<file path="src/rtl/motor_dose_sequencer.sv">
// rtl/motor_dose_sequencer.sv - runs the R, Y, B pigment motors in turn with dead time and completion flags
module motor_dose_sequencer #(
  parameter int AMT_W       = 5,
  parameter int UNIT_CYCLES = 50000000,
  parameter int DEAD_CYCLES = 1000
) (
  input  logic             clk,
  input  logic             reset,
  input  logic             start,
  input  logic             abort,
  input  logic [AMT_W-1:0] amount_r,
  input  logic [AMT_W-1:0] amount_y,
  input  logic [AMT_W-1:0] amount_b,
  output logic [2:0]       motor,
  output logic             flag_r,
  output logic             flag_y,
  output logic             flag_b,
  output logic             busy,
  output logic             done,
  output logic [AMT_W-1:0] remaining
);

  localparam int UNIT_W = (UNIT_CYCLES > 1) ? $clog2(UNIT_CYCLES) : 1;
  localparam int DEAD_W = (DEAD_CYCLES > 1) ? $clog2(DEAD_CYCLES) : 1;
  localparam logic [UNIT_W-1:0] UNIT_LAST = UNIT_W'(UNIT_CYCLES - 1);
  localparam logic [DEAD_W-1:0] DEAD_LAST = DEAD_W'(DEAD_CYCLES - 1);

  localparam logic [2:0] S_IDLE    = 3'd0;
  localparam logic [2:0] S_RUN_R   = 3'd1;
  localparam logic [2:0] S_DEAD_RY = 3'd2;
  localparam logic [2:0] S_RUN_Y   = 3'd3;
  localparam logic [2:0] S_DEAD_YB = 3'd4;
  localparam logic [2:0] S_RUN_B   = 3'd5;
  localparam logic [2:0] S_FINISH  = 3'd6;

  logic [2:0]       r_state;
  logic [2:0]       w_next;
  logic [AMT_W-1:0] r_lat_r, r_lat_y, r_lat_b;
  logic [AMT_W-1:0] w_amt_r, w_amt_y, w_amt_b;
  logic [AMT_W-1:0] w_entry_amt;
  logic [UNIT_W-1:0] r_unit_cnt;
  logic [DEAD_W-1:0] r_dead_cnt;
  logic             w_unit_wrap;
  logic             w_dead_end;
  logic             w_run_last;
  logic             w_next_run;
  logic             w_next_dead;
  logic             w_stay;

  // Amount sources, counter terminal conditions and next-state selection
  always_comb begin
    // In IDLE the latches are not loaded yet, so the start decision looks at the live inputs
    w_amt_r     = (r_state == S_IDLE) ? amount_r : r_lat_r;
    w_amt_y     = (r_state == S_IDLE) ? amount_y : r_lat_y;
    w_amt_b     = (r_state == S_IDLE) ? amount_b : r_lat_b;
    w_unit_wrap = (r_unit_cnt == UNIT_LAST);
    w_dead_end  = (r_dead_cnt == DEAD_LAST);
    w_run_last  = w_unit_wrap && (remaining == AMT_W'(1));
    w_next      = r_state;
    case (r_state)
      S_IDLE: begin
        if (start && !abort) begin
          if (w_amt_r != '0)      w_next = S_RUN_R;
          else if (w_amt_y != '0) w_next = S_RUN_Y;
          else if (w_amt_b != '0) w_next = S_RUN_B;
          else                    w_next = S_FINISH;
        end
      end
      S_RUN_R:   if (w_run_last) w_next = ((w_amt_y != '0) || (w_amt_b != '0)) ? S_DEAD_RY : S_FINISH;
      S_DEAD_RY: if (w_dead_end) w_next = (w_amt_y != '0) ? S_RUN_Y : S_RUN_B;
      S_RUN_Y:   if (w_run_last) w_next = (w_amt_b != '0) ? S_DEAD_YB : S_FINISH;
      S_DEAD_YB: if (w_dead_end) w_next = S_RUN_B;
      S_RUN_B:   if (w_run_last) w_next = S_FINISH;
      S_FINISH:  w_next = S_IDLE;
      default:   w_next = S_IDLE;
    endcase
    if (abort && (r_state != S_IDLE)) w_next = S_IDLE;
    w_next_run  = (w_next == S_RUN_R) || (w_next == S_RUN_Y) || (w_next == S_RUN_B);
    w_next_dead = (w_next == S_DEAD_RY) || (w_next == S_DEAD_YB);
    w_stay      = (w_next == r_state);
    case (w_next)
      S_RUN_R: w_entry_amt = w_amt_r;
      S_RUN_Y: w_entry_amt = w_amt_y;
      default: w_entry_amt = w_amt_b;
    endcase
  end

  // State register and amount latches captured when a cycle is accepted
  always_ff @(posedge clk or posedge reset) begin
    if (reset) begin
      r_state <= S_IDLE;
      r_lat_r <= '0;
      r_lat_y <= '0;
      r_lat_b <= '0;
    end else begin
      r_state <= w_next;
      if (r_state == S_IDLE && w_next != S_IDLE) begin
        r_lat_r <= amount_r;
        r_lat_y <= amount_y;
        r_lat_b <= amount_b;
      end
    end
  end

  // Unit and dead-time counters restart on every state entry
  always_ff @(posedge clk or posedge reset) begin
    if (reset) begin
      r_unit_cnt <= '0;
      r_dead_cnt <= '0;
    end else begin
      r_unit_cnt <= (w_next_run && w_stay) ? (w_unit_wrap ? '0 : r_unit_cnt + UNIT_W'(1)) : '0;
      r_dead_cnt <= (w_next_dead && w_stay) ? r_dead_cnt + DEAD_W'(1) : '0;
    end
  end

  // Outputs are registered from the next state so they line up with the state they describe
  always_ff @(posedge clk or posedge reset) begin
    if (reset) begin
      motor     <= 3'b000;
      flag_r    <= 1'b0;
      flag_y    <= 1'b0;
      flag_b    <= 1'b0;
      busy      <= 1'b0;
      done      <= 1'b0;
      remaining <= '0;
    end else begin
      motor     <= {w_next == S_RUN_R, w_next == S_RUN_Y, w_next == S_RUN_B};
      // Leaving a RUN state without abort can only mean its last unit completed
      flag_r    <= (r_state == S_RUN_R) && (w_next != S_RUN_R) && !abort;
      flag_y    <= (r_state == S_RUN_Y) && (w_next != S_RUN_Y) && !abort;
      flag_b    <= (r_state == S_RUN_B) && (w_next != S_RUN_B) && !abort;
      busy      <= (w_next != S_IDLE);
      done      <= (w_next == S_FINISH);
      if (!w_next_run)       remaining <= '0;
      else if (!w_stay)      remaining <= w_entry_amt;
      else if (w_unit_wrap)  remaining <= remaining - AMT_W'(1);
    end
  end

endmodule

</file>
<file path="config.mk">
export PLATFORM = asap7
export DESIGN_NAME = motor_dose_sequencer
export DESIGN_NICKNAME = d
export VERILOG_FILES = /design/src/rtl/motor_dose_sequencer.sv
export SDC_FILE = /design/constraint.sdc
export NUM_CORES = 1
export LEC_CHECK = 0
export BUFFER_PORTS_ARGS = -buffer_cell BUFx2_ASAP7_75t_R
export CORE_MARGIN = 2
export CORE_UTILIZATION = 45
export CORNER = BC
export DETAILED_ROUTE_END_ITERATION = 7
export PLACE_DENSITY_LB_ADDON = 0.12
export SLEW_MARGIN = 20
export SYNTH_ARGS = -nofsm -noshare
export SYNTH_HDL_FRONTEND = slang
export SYNTH_SLANG_ARGS = --single-unit
</file>
<file path="constraint.sdc">
# times in ps, capacitances in fF
create_clock -name clk -period 400 [get_ports clk]
set_input_delay 80 -clock clk [delete_from_list [all_inputs] [get_ports clk]]
set_output_delay 80 -clock clk [all_outputs]
set_load 3 [all_outputs]
</file>
==> metrics.yaml, run 1 <==
status: "finished clean"
fin_setup_tns_ps: 0
num_antenna_cells: 0
path_clk_slew_ps: 17
post_synth_instance_area_um2: 57.6
maximum_number_of_pins_on_one_net_before_global_route_repair: 68
combPwrFrac: 0.463
power_density_mw_per_mm2: 13700
top_level_ports: 32
crit_arrival_ps: 389
r2r_slack_ps: 44
drt_iter0_drc: 105
power.net_switching_mw: 0.356
max-vdd-ir-drop_mv: 4.79
layout_overhead_on_the_synthesized_area_pct: 15.1
synth_compound_area_frac: 0.170
slew-limit-headroom: 0.301
drt_pass1_iterations: 4
via_count: 4012
worstSetupEndpointType: "register"
port-buffer-count: 31
actual_transition_at_the_worst_max_transition_pin_ps: 224
fin_crit_ps: 356
wl_m2_um: 442
ff_to_ff_end: "r_unit_cnt[25]$_DFF_PP0_"
finalHoldViolCount: 0
seq_power_share: 0.321
cts_made_buffers: 9
clkPwrFrac: 0.216
post_drt_via_cell_ratio: 6.85
async_flop_share: 1.00
postCtsSetupRepairBufs: 0
netlist_instances: 402
place_congestion: 0.558
fin_hold_ws_ps: 47.7
path_class: "register to register"
cts.hold.buffers_added: 0
synth_sequential_area_ratio: 0.441
synth.avg_cell_area_um2: 0.143
crit_path_end: "r_unit_cnt[25]$_DFF_PP0_"
rsz0062_at_grt: "no"
fin_skew_ps: 3.65
tritoncts_clock_tree: "done"
remaining_drc_errors: 0
grt_first_pass_wirelength_um: 1790
post_drt_wl_per_cell_um: 1.89
utilization: 0.533
insertion_delay_ps: 47
grt_pass1_vias: 3604
fraction_of_final_layout_cells_sized_beyond_drive_strength_1: 0.280
synth_xor_area_frac: 0.0281
setup.worst_path.start_class: "register"
timing.final.crit_share: 0.889
yosysWarningCount: 1
design.final.nets: 518
synth_cell_types: 38
placement_rows: 41
ff_latch_area_um2: 25.4
wl_m4_um: 93
timing.rr.start: "r_unit_cnt[0]$_DFF_PP0_"
pre_cts_ws_ps: 46.6
power.switching_fraction: 0.392
internal-power_mw: 0.552
max-clock-path-buffers: 2
h-tree-depth: 3
synth_fa_ha_area_frac: 0
initial_core_util: 0.463
synth_comb_area_leader: "simple AND/OR/NAND/NOR gates"
die_area_um2: 234
startpoint: "r_unit_cnt[0]$_DFF_PP0_"
hold_path_class: "primary input to register"
fp.dieW_um: 15.3
worstRegToRegCells: 9
grt_overflow: 0
route.m3.wl_um: 546
max_clock_freq_mhz: 2810
cts_resized: 0
synth_top_flop_cell: "DFFASRHQNx1_ASAP7_75t_R"
hpwl_um: 828
multi_input_area_um2: 29.8
yosys.area_share.simple: 0.319
drv_slew: 0
drt.antenna.violating_nets: 0
cp_max_fo: 6
grt_usage: 0.0595
static-leakage-power_nw: 31.3
clock-root-buffer: "BUFx4_ASAP7_75t_R"
synth-seq-cells: 67
die_height_um: 15.3
route.final.wire_length_um: 1110
total_setup_violations_reported_at_the_end_of_the_flow: 0
core-area_um2: 124
fillerInstances: 655
cts.sink_count: 67
max_cap_viol_count: 0
topRoutingLayerUsed: "M5"
final_critical_path_setup_slack_ps: 44.2
worstPathRequired_ps: 433
==> power groups by stage <==
stage | Combinational (mW) | Clock, mW | Sequential (mW)
2_1_floorplan | 0.367 | 0 | 0.292
3_3_place_gp | 0.418 | 0 | 0.297
3_5_place_dp | 0.420 | 0 | 0.297
4_1_cts | 0.422 | 0.199 | 0.292
5_1_grt | 0.440 | 0.207 | 0.294
6_report | 0.420 | 0.196 | 0.291
==> worst max-delay path, cell delays in order, from the launching register on <==
cell and delay, ps:
DFFASRHQNx1_ASAP7_75t_R 58, OR4x1_ASAP7_75t_R 41, OR5x1_ASAP7_75t_R 44, OR5x1_ASAP7_75t_R 47
OR4x1_ASAP7_75t_R 38, OR4x1_ASAP7_75t_R 37, OR3x1_ASAP7_75t_R 29, OR2x2_ASAP7_75t_R 22
XNOR2x1_ASAP7_75t_R 11, AND2x4_ASAP7_75t_R 16
==> routing by layer <==
layer,global-route usage,up-vias
M5,0.0190,0
M4,0.0214,27
M3,0.116,187
M2,0.136,2258
M1,-,1540
M7,0,-
M6,0,0
==> per-stage QoR <==
| stage | power [mW] | area (um2) | std cells |
|---|---|---|---|
| 6_report | 0.908 | 66.3 | 586 |
| 5_1_grt | 0.941 | 66.3 | 586 |
| 4_1_cts | 0.912 | 66.3 | 586 |
| 3_5_place_dp | 0.716 | 64.4 | 570 |
| 3_3_place_gp | 0.715 | 64.4 | 570 |
| 2_1_floorplan | 0.659 | 60.5 | 468 |
==> how the worst min path moves through the flow <==
stage	startpoint	to	slack [ps]	cells past startpoint
3_5_place_dp	r_dead_cnt[2]$_DFF_PP0_	r_dead_cnt[2]$_DFF_PP0_	49	2
5_1_grt	amount_b[0]	r_lat_b[0]$_DFFE_PP0P_	44	2
6_report	amount_b[0]	r_lat_b[0]$_DFFE_PP0P_	48	2
3_3_place_gp	r_dead_cnt[2]$_DFF_PP0_	r_dead_cnt[2]$_DFF_PP0_	49	2
4_1_cts	amount_y[2]	r_lat_y[2]$_DFFE_PP0P_	45	2
2_1_floorplan	r_dead_cnt[2]$_DFF_PP0_	r_dead_cnt[2]$_DFF_PP0_	47	2
==> sequential cells by signal, summed over array words and instances, names as in the netlist, 3 cells and up <==
register and cells:
r_lat_r 5, r_dead_cnt 10, r_lat_y 5, remaining 5
r_lat_b 5, r_unit_cnt 26, motor 3, r_state 3
==> layout by cell type, fill, tap and decap left out, types with 3 or more instances in the layout <==
cell,instances
AND3x1_ASAP7_75t_R,35
NAND3x1_ASAP7_75t_R,4
OA211x2_ASAP7_75t_R,7
BUFx2_ASAP7_75t_R,32
AND4x1_ASAP7_75t_R,9
AO32x1_ASAP7_75t_R,10
OA21x2_ASAP7_75t_R,22
AO211x2_ASAP7_75t_R,3
INVx3_ASAP7_75t_R,3
BUFx4_ASAP7_75t_R,9
TIEHIx1_ASAP7_75t_R,67
NAND2x1_ASAP7_75t_R,56
AOI211x1_ASAP7_75t_R,3
DFFASRHQNx1_ASAP7_75t_R,67
AO22x1_ASAP7_75t_R,3
BUFx3_ASAP7_75t_R,4
OR3x1_ASAP7_75t_R,19
XOR2x2_ASAP7_75t_R,5
AND5x1_ASAP7_75t_R,3
AND2x2_ASAP7_75t_R,24
OR4x1_ASAP7_75t_R,9
OR2x2_ASAP7_75t_R,18
XNOR2x2_ASAP7_75t_R,4
AO21x1_ASAP7_75t_R,15
OR5x1_ASAP7_75t_R,4
NOR2x1_ASAP7_75t_R,17
OAI21x1_ASAP7_75t_R,7
INVx1_ASAP7_75t_R,26
==> cell usage after synthesis, types with 2 or more instances <==
library cell	n	share of area
OAI21x1_ASAP7_75t_R	7	0.014
AND2x2_ASAP7_75t_R	24	0.036
OR4x1_ASAP7_75t_R	9	0.016
OA21x2_ASAP7_75t_R	22	0.039
OR2x2_ASAP7_75t_R	18	0.027
XOR2x2_ASAP7_75t_R	5	0.014
NOR2x1_ASAP7_75t_R	17	0.026
OR5x1_ASAP7_75t_R	4	0.0081
INVx1_ASAP7_75t_R	27	0.021
XNOR2x2_ASAP7_75t_R	4	0.011
BUFx2_ASAP7_75t_R	14	0.018
AOI22x1_ASAP7_75t_R	2	0.0051
AO211x2_ASAP7_75t_R	3	0.012
NAND3x1_ASAP7_75t_R	4	0.011
OR3x1_ASAP7_75t_R	19	0.029
AOI211x1_ASAP7_75t_R	3	0.0091
AO21x1_ASAP7_75t_R	15	0.023
AO22x1_ASAP7_75t_R	3	0.0068
AND3x1_ASAP7_75t_R	35	0.053
BUFx3_ASAP7_75t_R	2	0.0030
AO32x1_ASAP7_75t_R	10	0.020
NAND2x1_ASAP7_75t_R	56	0.085
AND4x1_ASAP7_75t_R	9	0.016
AO221x1_ASAP7_75t_R	2	0.0051
OA211x2_ASAP7_75t_R	7	0.014
DFFASRHQNx1_ASAP7_75t_R	67	0.44
AND5x1_ASAP7_75t_R	3	0.0061
==> final cells by class <==
cell class / instances / share of cell area
Clock buffer: 13 / 0.0246
Clock inverter: 3 / 0.00330
Inverter: 27 / 0.0180
Multi-Input combinational cell: 291 / 0.449
Sequential cell: 67 / 0.383
Tap cell: 82 / 0.0361
Tie cell: 67 / 0.0442
Timing Repair Buffer: 36 / 0.0416
==> kinds of logic (layout without fill, tap and decap cells) <==
| group | after synthesis | count (layout) |
|---|---|---|
| AOI/OAI and AO/OA | 81 | 81 |
| xor gates and xnor gates | 10 | 10 |
| buffers and inverters | 43 | 79 |
| DFF | 67 | 67 |
| other | 1 | 67 |
| and+or+nand+nor | 200 | 200 |
(Power assumes the default switching activity.)
==> run 2, diff against run 1 <==
- CTS_BUF_LIST: unset -> BUFx8_ASAP7_75t_R
- RECOVER_POWER: unset -> 25
==> run 2 against run 1 <==
Compared with the run above: the flow now finishes with violations (max-capacitance violations, max-slew violations); clock skew down 0.80 ps; first-iteration DRC count is 5.7% higher; final area is 0.40% higher; worst setup slack better by 1.0 ps; maximum frequency grew 0.29%; non-clock buffer count unchanged; die area unchanged; utilization increased by 0.21 points; highest routed layer unchanged.
==> metrics.yaml, run 2 (synthesized netlist as in run 1, its figures left out) <==
insertion_delay_ps: 41  # -6 ps
place_congestion: 0.558  # unchanged
tritoncts_clock_tree: "done"
grt_pass1_vias: 3614  # +0.28%
route.final.wire_length_um: 1110  # +0.27%
violations: "max-capacitance violations, max-slew violations"
fraction_of_final_layout_cells_sized_beyond_drive_strength_1: 0.276  # -0.00397
crit_arrival_ps: 381  # -8 ps
fin_skew_ps: 2.85  # -0.804 ps
cts_resized: 0  # unchanged
fp.dieW_um: 15.3  # unchanged
static-leakage-power_nw: 31.5  # +0.80%
top_level_ports: 32  # unchanged
fin_hold_ws_ps: 49.1  # +1.44 ps
layout.cells.most_common_list: "67 x DFFASRHQNx1_ASAP7_75t_R, 67 x TIEHIx1_ASAP7_75t_R, 56 x NAND2x1_ASAP7_75t_R"
path_clk_slew_ps: 11  # -6 ps
biggestRegsByFlops: "r_unit_cnt: 26 flops, r_dead_cnt: 10 flops"
grt_usage: 0.0601  # +0.000536
cp.buffers_inverters: 0  # unchanged
combPwrFrac: 0.453  # -0.010
slew-limit-headroom: -0.313  # -0.614
drt_iter0_drc: 111  # +5.7%
grt_first_pass_wirelength_um: 1800  # +0.28%
drv_slew: 68  # +68
layout_overhead_on_the_synthesized_area_pct: 15.6
via_count: 4028  # +0.40%
clock-root-buffer: "BUFx8_ASAP7_75t_R"
die_height_um: 15.3  # unchanged
max-vdd-ir-drop_mv: 5.26  # +9.9%
die_area_um2: 234  # unchanged
power.net_switching_mw: 0.360  # +1.2%
rsz0062_at_grt: "no"
crit_chain: "OR4x1, OR5x1, OR5x1, OR4x1, OR4x1, OR3x1, OR2x2, XNOR2x1, AND2x4"
remaining_drc_errors: 0  # unchanged
fillerInstances: 663  # +1.2%
design.final.nets: 518  # unchanged
maximum_number_of_pins_on_one_net_before_global_route_repair: 68  # unchanged
core-area_um2: 124  # unchanged
worstPathRequired_ps: 426  # -7 ps
actual_transition_at_the_worst_max_transition_pin_ps: 420  # +196 ps
hold_path_class: "register to register"
fin_crit_ps: 355  # -1.03 ps
multi_input_area_um2: 29.8  # unchanged
critical_path.slowest_cell: "DFFASRHQNx1_ASAP7_75t_R"
cts.hold.buffers_added: 0  # unchanged
internal-power_mw: 0.566  # +2.7%
num_antenna_cells: 0  # unchanged
drt_pass1_iterations: 4  # unchanged
critical_path.max_stage_delay_ps: 56  # about the same
hpwl_um: 828  # unchanged
power_density_mw_per_mm2: 13900  # +1.7%
r2r_slack_ps: 45  # about the same
seq_power_share: 0.316  # -0.005
clkPwrFrac: 0.231  # +0.015
cp_max_fo: 6  # unchanged
max_cap_viol_count: 1  # +1
path_class: "register to register"
finalHoldViolCount: 0  # unchanged
fin_setup_tns_ps: 0  # unchanged
cp_top_family: "simple AND/OR/NAND/NOR gates"
status: "finished, violations left"
timing.final.crit_share: 0.887  # -0.00258
regMostFlops: "r_unit_cnt"
power.switching_fraction: 0.389  # -0.00354
cts.sink_count: 67  # unchanged
setup.worst_path.start_class: "register"
cts_made_buffers: 9  # unchanged
max_clock_freq_mhz: 2820  # +0.29%
total_setup_violations_reported_at_the_end_of_the_flow: 0  # unchanged
max-clock-path-buffers: 2  # unchanged
grt_overflow: 0  # unchanged
postCtsSetupRepairBufs: 0  # unchanged
drt.antenna.violating_nets: 0  # unchanged
initial_core_util: 0.463  # unchanged
worstSetupEndpointType: "register"
post_drt_via_cell_ratio: 6.87  # +0.40%
port-buffer-count: 31  # unchanged
h-tree-depth: 3  # unchanged
largest_reg_flops: 26  # unchanged
placement_rows: 41  # unchanged
crit_path_frequent_cell: "OR4x1_ASAP7_75t_R"
ff_latch_area_um2: 25.4  # unchanged
post_drt_wl_per_cell_um: 1.89  # +0.27%
[run 2: cell count changes in the layout (fill, tap and decap cells not counted), sizes merged]
cell	previous run	this run
BUF	49	46
INV	30	33
[run 2: worst register-to-register path: cells and delay by family (launching register included)]
family	cells	stage delay, ps
simple gates	8	275
flops	1	56
xor+xnor	1	11
[run 2: final cells by class]
type,instances,area share
clock buffers,10,0.0263
clock inverters,6,0.00570
inverters,27,0.0177
multi-input cells,291,0.447
flip-flops and latches,67,0.382
well taps,82,0.0359
tie cells,67,0.0440
repair buffers,36,0.0414
[run 2: path summary, 6_finish.rpt]
check                                         from  depth (start not counted)                        to
min in group asynchronous                    reset                          2   r_unit_cnt[3]$_DFF_PP0_
max reg2reg                r_unit_cnt[0]$_DFF_PP0_                          9  r_unit_cnt[25]$_DFF_PP0_
max in group asynchronous                    reset                          2    r_lat_y[4]$_DFFE_PP0P_
min                        r_dead_cnt[2]$_DFF_PP0_                          2   r_dead_cnt[2]$_DFF_PP0_
min reg2reg                r_dead_cnt[2]$_DFF_PP0_                          2   r_dead_cnt[2]$_DFF_PP0_
max                        r_unit_cnt[0]$_DFF_PP0_                          9  r_unit_cnt[25]$_DFF_PP0_
[run 2: per-layer routing]
layer	track usage	part of all wire	wire length, um
M7	0	0	0
M3	0.115	0.49	542
M6	0	0	0
M5	0.0216	0.024	27
M4	0.0219	0.084	93
M2	0.136	0.40	447
[run 2: power groups by stage]
| stage | clock network (mW) | registers (mW) | logic, mW |
|---|---|---|---|
| after detailed placement | 0 | 0.297 | 0.420 |
| after global placement | 0 | 0.297 | 0.418 |
| final | 0.214 | 0.293 | 0.420 |
| after CTS | 0.217 | 0.293 | 0.422 |
| after global routing | 0.226 | 0.296 | 0.439 |
| after floorplan | 0 | 0.292 | 0.367 |
[run 2: through the flow]
step	std cells	cell area, um2	power (mW)	util	setup slack, ps
2_1_floorplan	468	60.5	0.659	-	63.9
3_3_place_gp	570	64.4	0.715	0.518	54.5
3_5_place_dp	570	64.4	0.716	0.518	46.6
4_1_cts	586	66.6	0.931	0.535	44.6
5_1_grt	586	66.6	0.961	0.535	34.1
6_report	586	66.6	0.927	0.535	45.3
==> run 3, diff against run 2 <==
- CORE_UTILIZATION: 45 -> 37
==> run 3 against run 2 <==
Compared with the run above: the flow still finishes with violations (max-capacitance violations, max-slew violations); non-clock buffer count unchanged; critical path depth increased by 2; worst setup slack got worse by 6.2 ps; register-to-register slack got worse by 6 ps; sequential power about the same; clock power increased by 6%.
==> metrics.yaml, run 3 (synthesized netlist as in run 1, its figures left out) <==
via_count: 4041  # +0.32%
fin_skew_ps: 2.41  # -0.435 ps
cp_top_family: "compound AO/OA/AOI/OAI gates"
timing.final.crit_share: 0.902  # +0.0154
grt_util_m3: 0.102  # -0.0129
cts.hold.buffers_added: 0  # unchanged
die_area_um2: 271  # +16%
timing.hold.worst.start: "r_dead_cnt[2]$_DFF_PP0_"
worstRegToRegCells: 11  # +2
maximum_number_of_pins_on_one_net_before_global_route_repair: 68  # unchanged
rsz0062_at_grt: "no"
cts_resized: 0  # unchanged
layout.cells.most_common_list: "67 x DFFASRHQNx1_ASAP7_75t_R, 67 x TIEHIx1_ASAP7_75t_R, 56 x NAND2x1_ASAP7_75t_R"
postCtsSetupRepairBufs: 0  # unchanged
power_mw: 0.938  # +1.3%
fin_hold_ws_ps: 49.8  # +0.732 ps
placement_rows: 45  # +9.8%
drv_slew: 68  # unchanged
cp.buffers_inverters: 2  # +2
hold_depth: 2  # unchanged
place_congestion: 0.567  # +1.6%
worstHoldEndpoint: "r_dead_cnt[2]$_DFF_PP0_"
remaining_drc_errors: 0  # unchanged
static-leakage-power_nw: 31.7  # +0.43%
startpoint: "r_state[2]$_DFF_PP0_"
worstSetupEndpointType: "register"
r2r_slack_ps: 39  # -6 ps
post_drt_wl_per_cell_um: 1.98  # +4.3%
regMostFlops: "r_unit_cnt"
path_clk_slew_ps: 11  # about the same
largest_reg_flops: 26  # unchanged
port-buffer-count: 31  # unchanged
hpwl_um: 871  # +5.2%
tritoncts_clock_tree: "done"
max-clock-path-buffers: 2  # unchanged
gr-usage-m2: 0.127  # -0.00880
fin_crit_ps: 361  # +6.17 ps
grt-busiest-layer: "M2"
timing.rr.start: "r_state[2]$_DFF_PP0_"
layout_overhead_on_the_synthesized_area_pct: 16.2
setup.worst_path.start_class: "register"
power_density_mw_per_mm2: 14000  # +0.71%
max-vdd-ir-drop_mv: 3.04  # -42%
ff_to_ff_end: "remaining[4]$_DFFE_PP0P_"
h-tree-depth: 3  # unchanged
initial_core_util: 0.382  # -0.0815
grt_first_pass_wirelength_um: 1870  # +4.2%
fraction_of_final_layout_cells_sized_beyond_drive_strength_1: 0.276  # unchanged
biggestRegsByFlops: "r_unit_cnt: 26 flops, r_dead_cnt: 10 flops"
core-area_um2: 151  # +21%
worstPathRequired_ps: 436  # +9 ps
fp.dieW_um: 16.5  # +7.6%
crit_arrival_ps: 397  # +15 ps
grt_pass1_vias: 3658  # +1.2%
crit_chain: "NAND3x1, BUFx6f, OR5x1, AO22x1, OA21x2, AOI211x1, NOR2x1, BUFx3, AND2x2, AO32x1, AO21x1"
max_clock_freq_mhz: 2770  # -1.7%
grt_overflow: 0  # unchanged
slew-limit-headroom: -0.297  # +0.0159
critical_path.max_stage_delay_ps: 61  # +5 ps
drt_iter0_drc: 159  # +43%
drt.antenna.violating_nets: 0  # unchanged
design.final.nets: 518  # unchanged
critical_path.slowest_cell: "DFFASRHQNx1_ASAP7_75t_R"
die_height_um: 16.5  # +7.6%
grt_usage: 0.0542  # -0.00586
finalHoldViolCount: 0  # unchanged
route.final.wire_length_um: 1170  # +5.8%
cp_max_fo: 34  # +28
cts.sink_count: 67  # unchanged
fin_setup_tns_ps: 0  # unchanged
max_cap_viol_count: 1  # unchanged
clock-root-buffer: "BUFx8_ASAP7_75t_R"
path_class: "register to register"
status: "finished, violations left"
insertion_delay_ps: 41  # about the same
fillerInstances: 806  # +22%
total_setup_violations_reported_at_the_end_of_the_flow: 0  # unchanged
violations: "max-capacitance violations, max-slew violations"
actual_transition_at_the_worst_max_transition_pin_ps: 415  # -5.10 ps
hold_path_class: "register to register"
top_level_ports: 32  # unchanged
post_drt_via_cell_ratio: 6.80  # -1.0%
cts_made_buffers: 9  # unchanged
drt_pass1_iterations: 4  # unchanged
num_antenna_cells: 0  # unchanged
grt_use_m4: 0.0166  # -0.00536
utilization: 0.443  # -0.0918
-- run 3: how the worst max path moves through the flow --
stage                               end  slack [ps]  cells after the start
6_report       remaining[4]$_DFFE_PP0P_          39                     11
5_1_grt        remaining[4]$_DFFE_PP0P_          34                     11
4_1_cts        r_unit_cnt[25]$_DFF_PP0_          46                      9
3_5_place_dp   r_unit_cnt[25]$_DFF_PP0_          47                      9
3_3_place_gp   r_unit_cnt[25]$_DFF_PP0_          51                      9
2_1_floorplan  r_unit_cnt[25]$_DFF_PP0_          64                      9
-- run 3: cell type report --
| type | count | area (um2) | share of cell area |
|---|---|---|---|
| multi-input cells | 291 | 29.8 | 0.445 |
| flip-flops and latches | 67 | 25.4 | 0.380 |
| tie cells | 67 | 2.93 | 0.0438 |
| repair buffers | 36 | 2.76 | 0.0412 |
| well taps | 90 | 2.62 | 0.0392 |
| clock buffers | 11 | 1.92 | 0.0288 |
| inverters | 27 | 1.18 | 0.0176 |
| clock inverters | 5 | 0.335 | 0.00501 |
-- run 3: routing by layer --
metal / vias to the layer above / routed length, um
M1: 1540 / -
M2: 2295 / 483
M3: 174 / 569
M4: 32 / 89
M5: 0 / 32
M6: 0 / 0
M7: - / 0
-- run 3: stage by stage --
stage	std cells	worst slack [ps]	area, um2
after floorplan	468	63.9	60.5
after global placement	578	51.0	64.7
after detailed placement	578	47.3	64.7
after CTS	594	45.7	66.9
after global routing	594	33.9	66.9
final	594	39.1	66.9
-- run 3: report_power, final --
part / leakage [nW] / switching, mW / internal (mW)
Combinational: 22.6 / 0.219 / 0.201
Clock: 1.89 / 0.0968 / 0.129
Sequential: 7.14 / 0.0458 / 0.247
-- run 3: worst min-delay path: cells and delay by family (launching register included) --
kind	cells	cell delay, ps
AO/OA/AOI/OAI	1	7
flip-flops	1	43
AND/OR/NAND/NOR	1	12
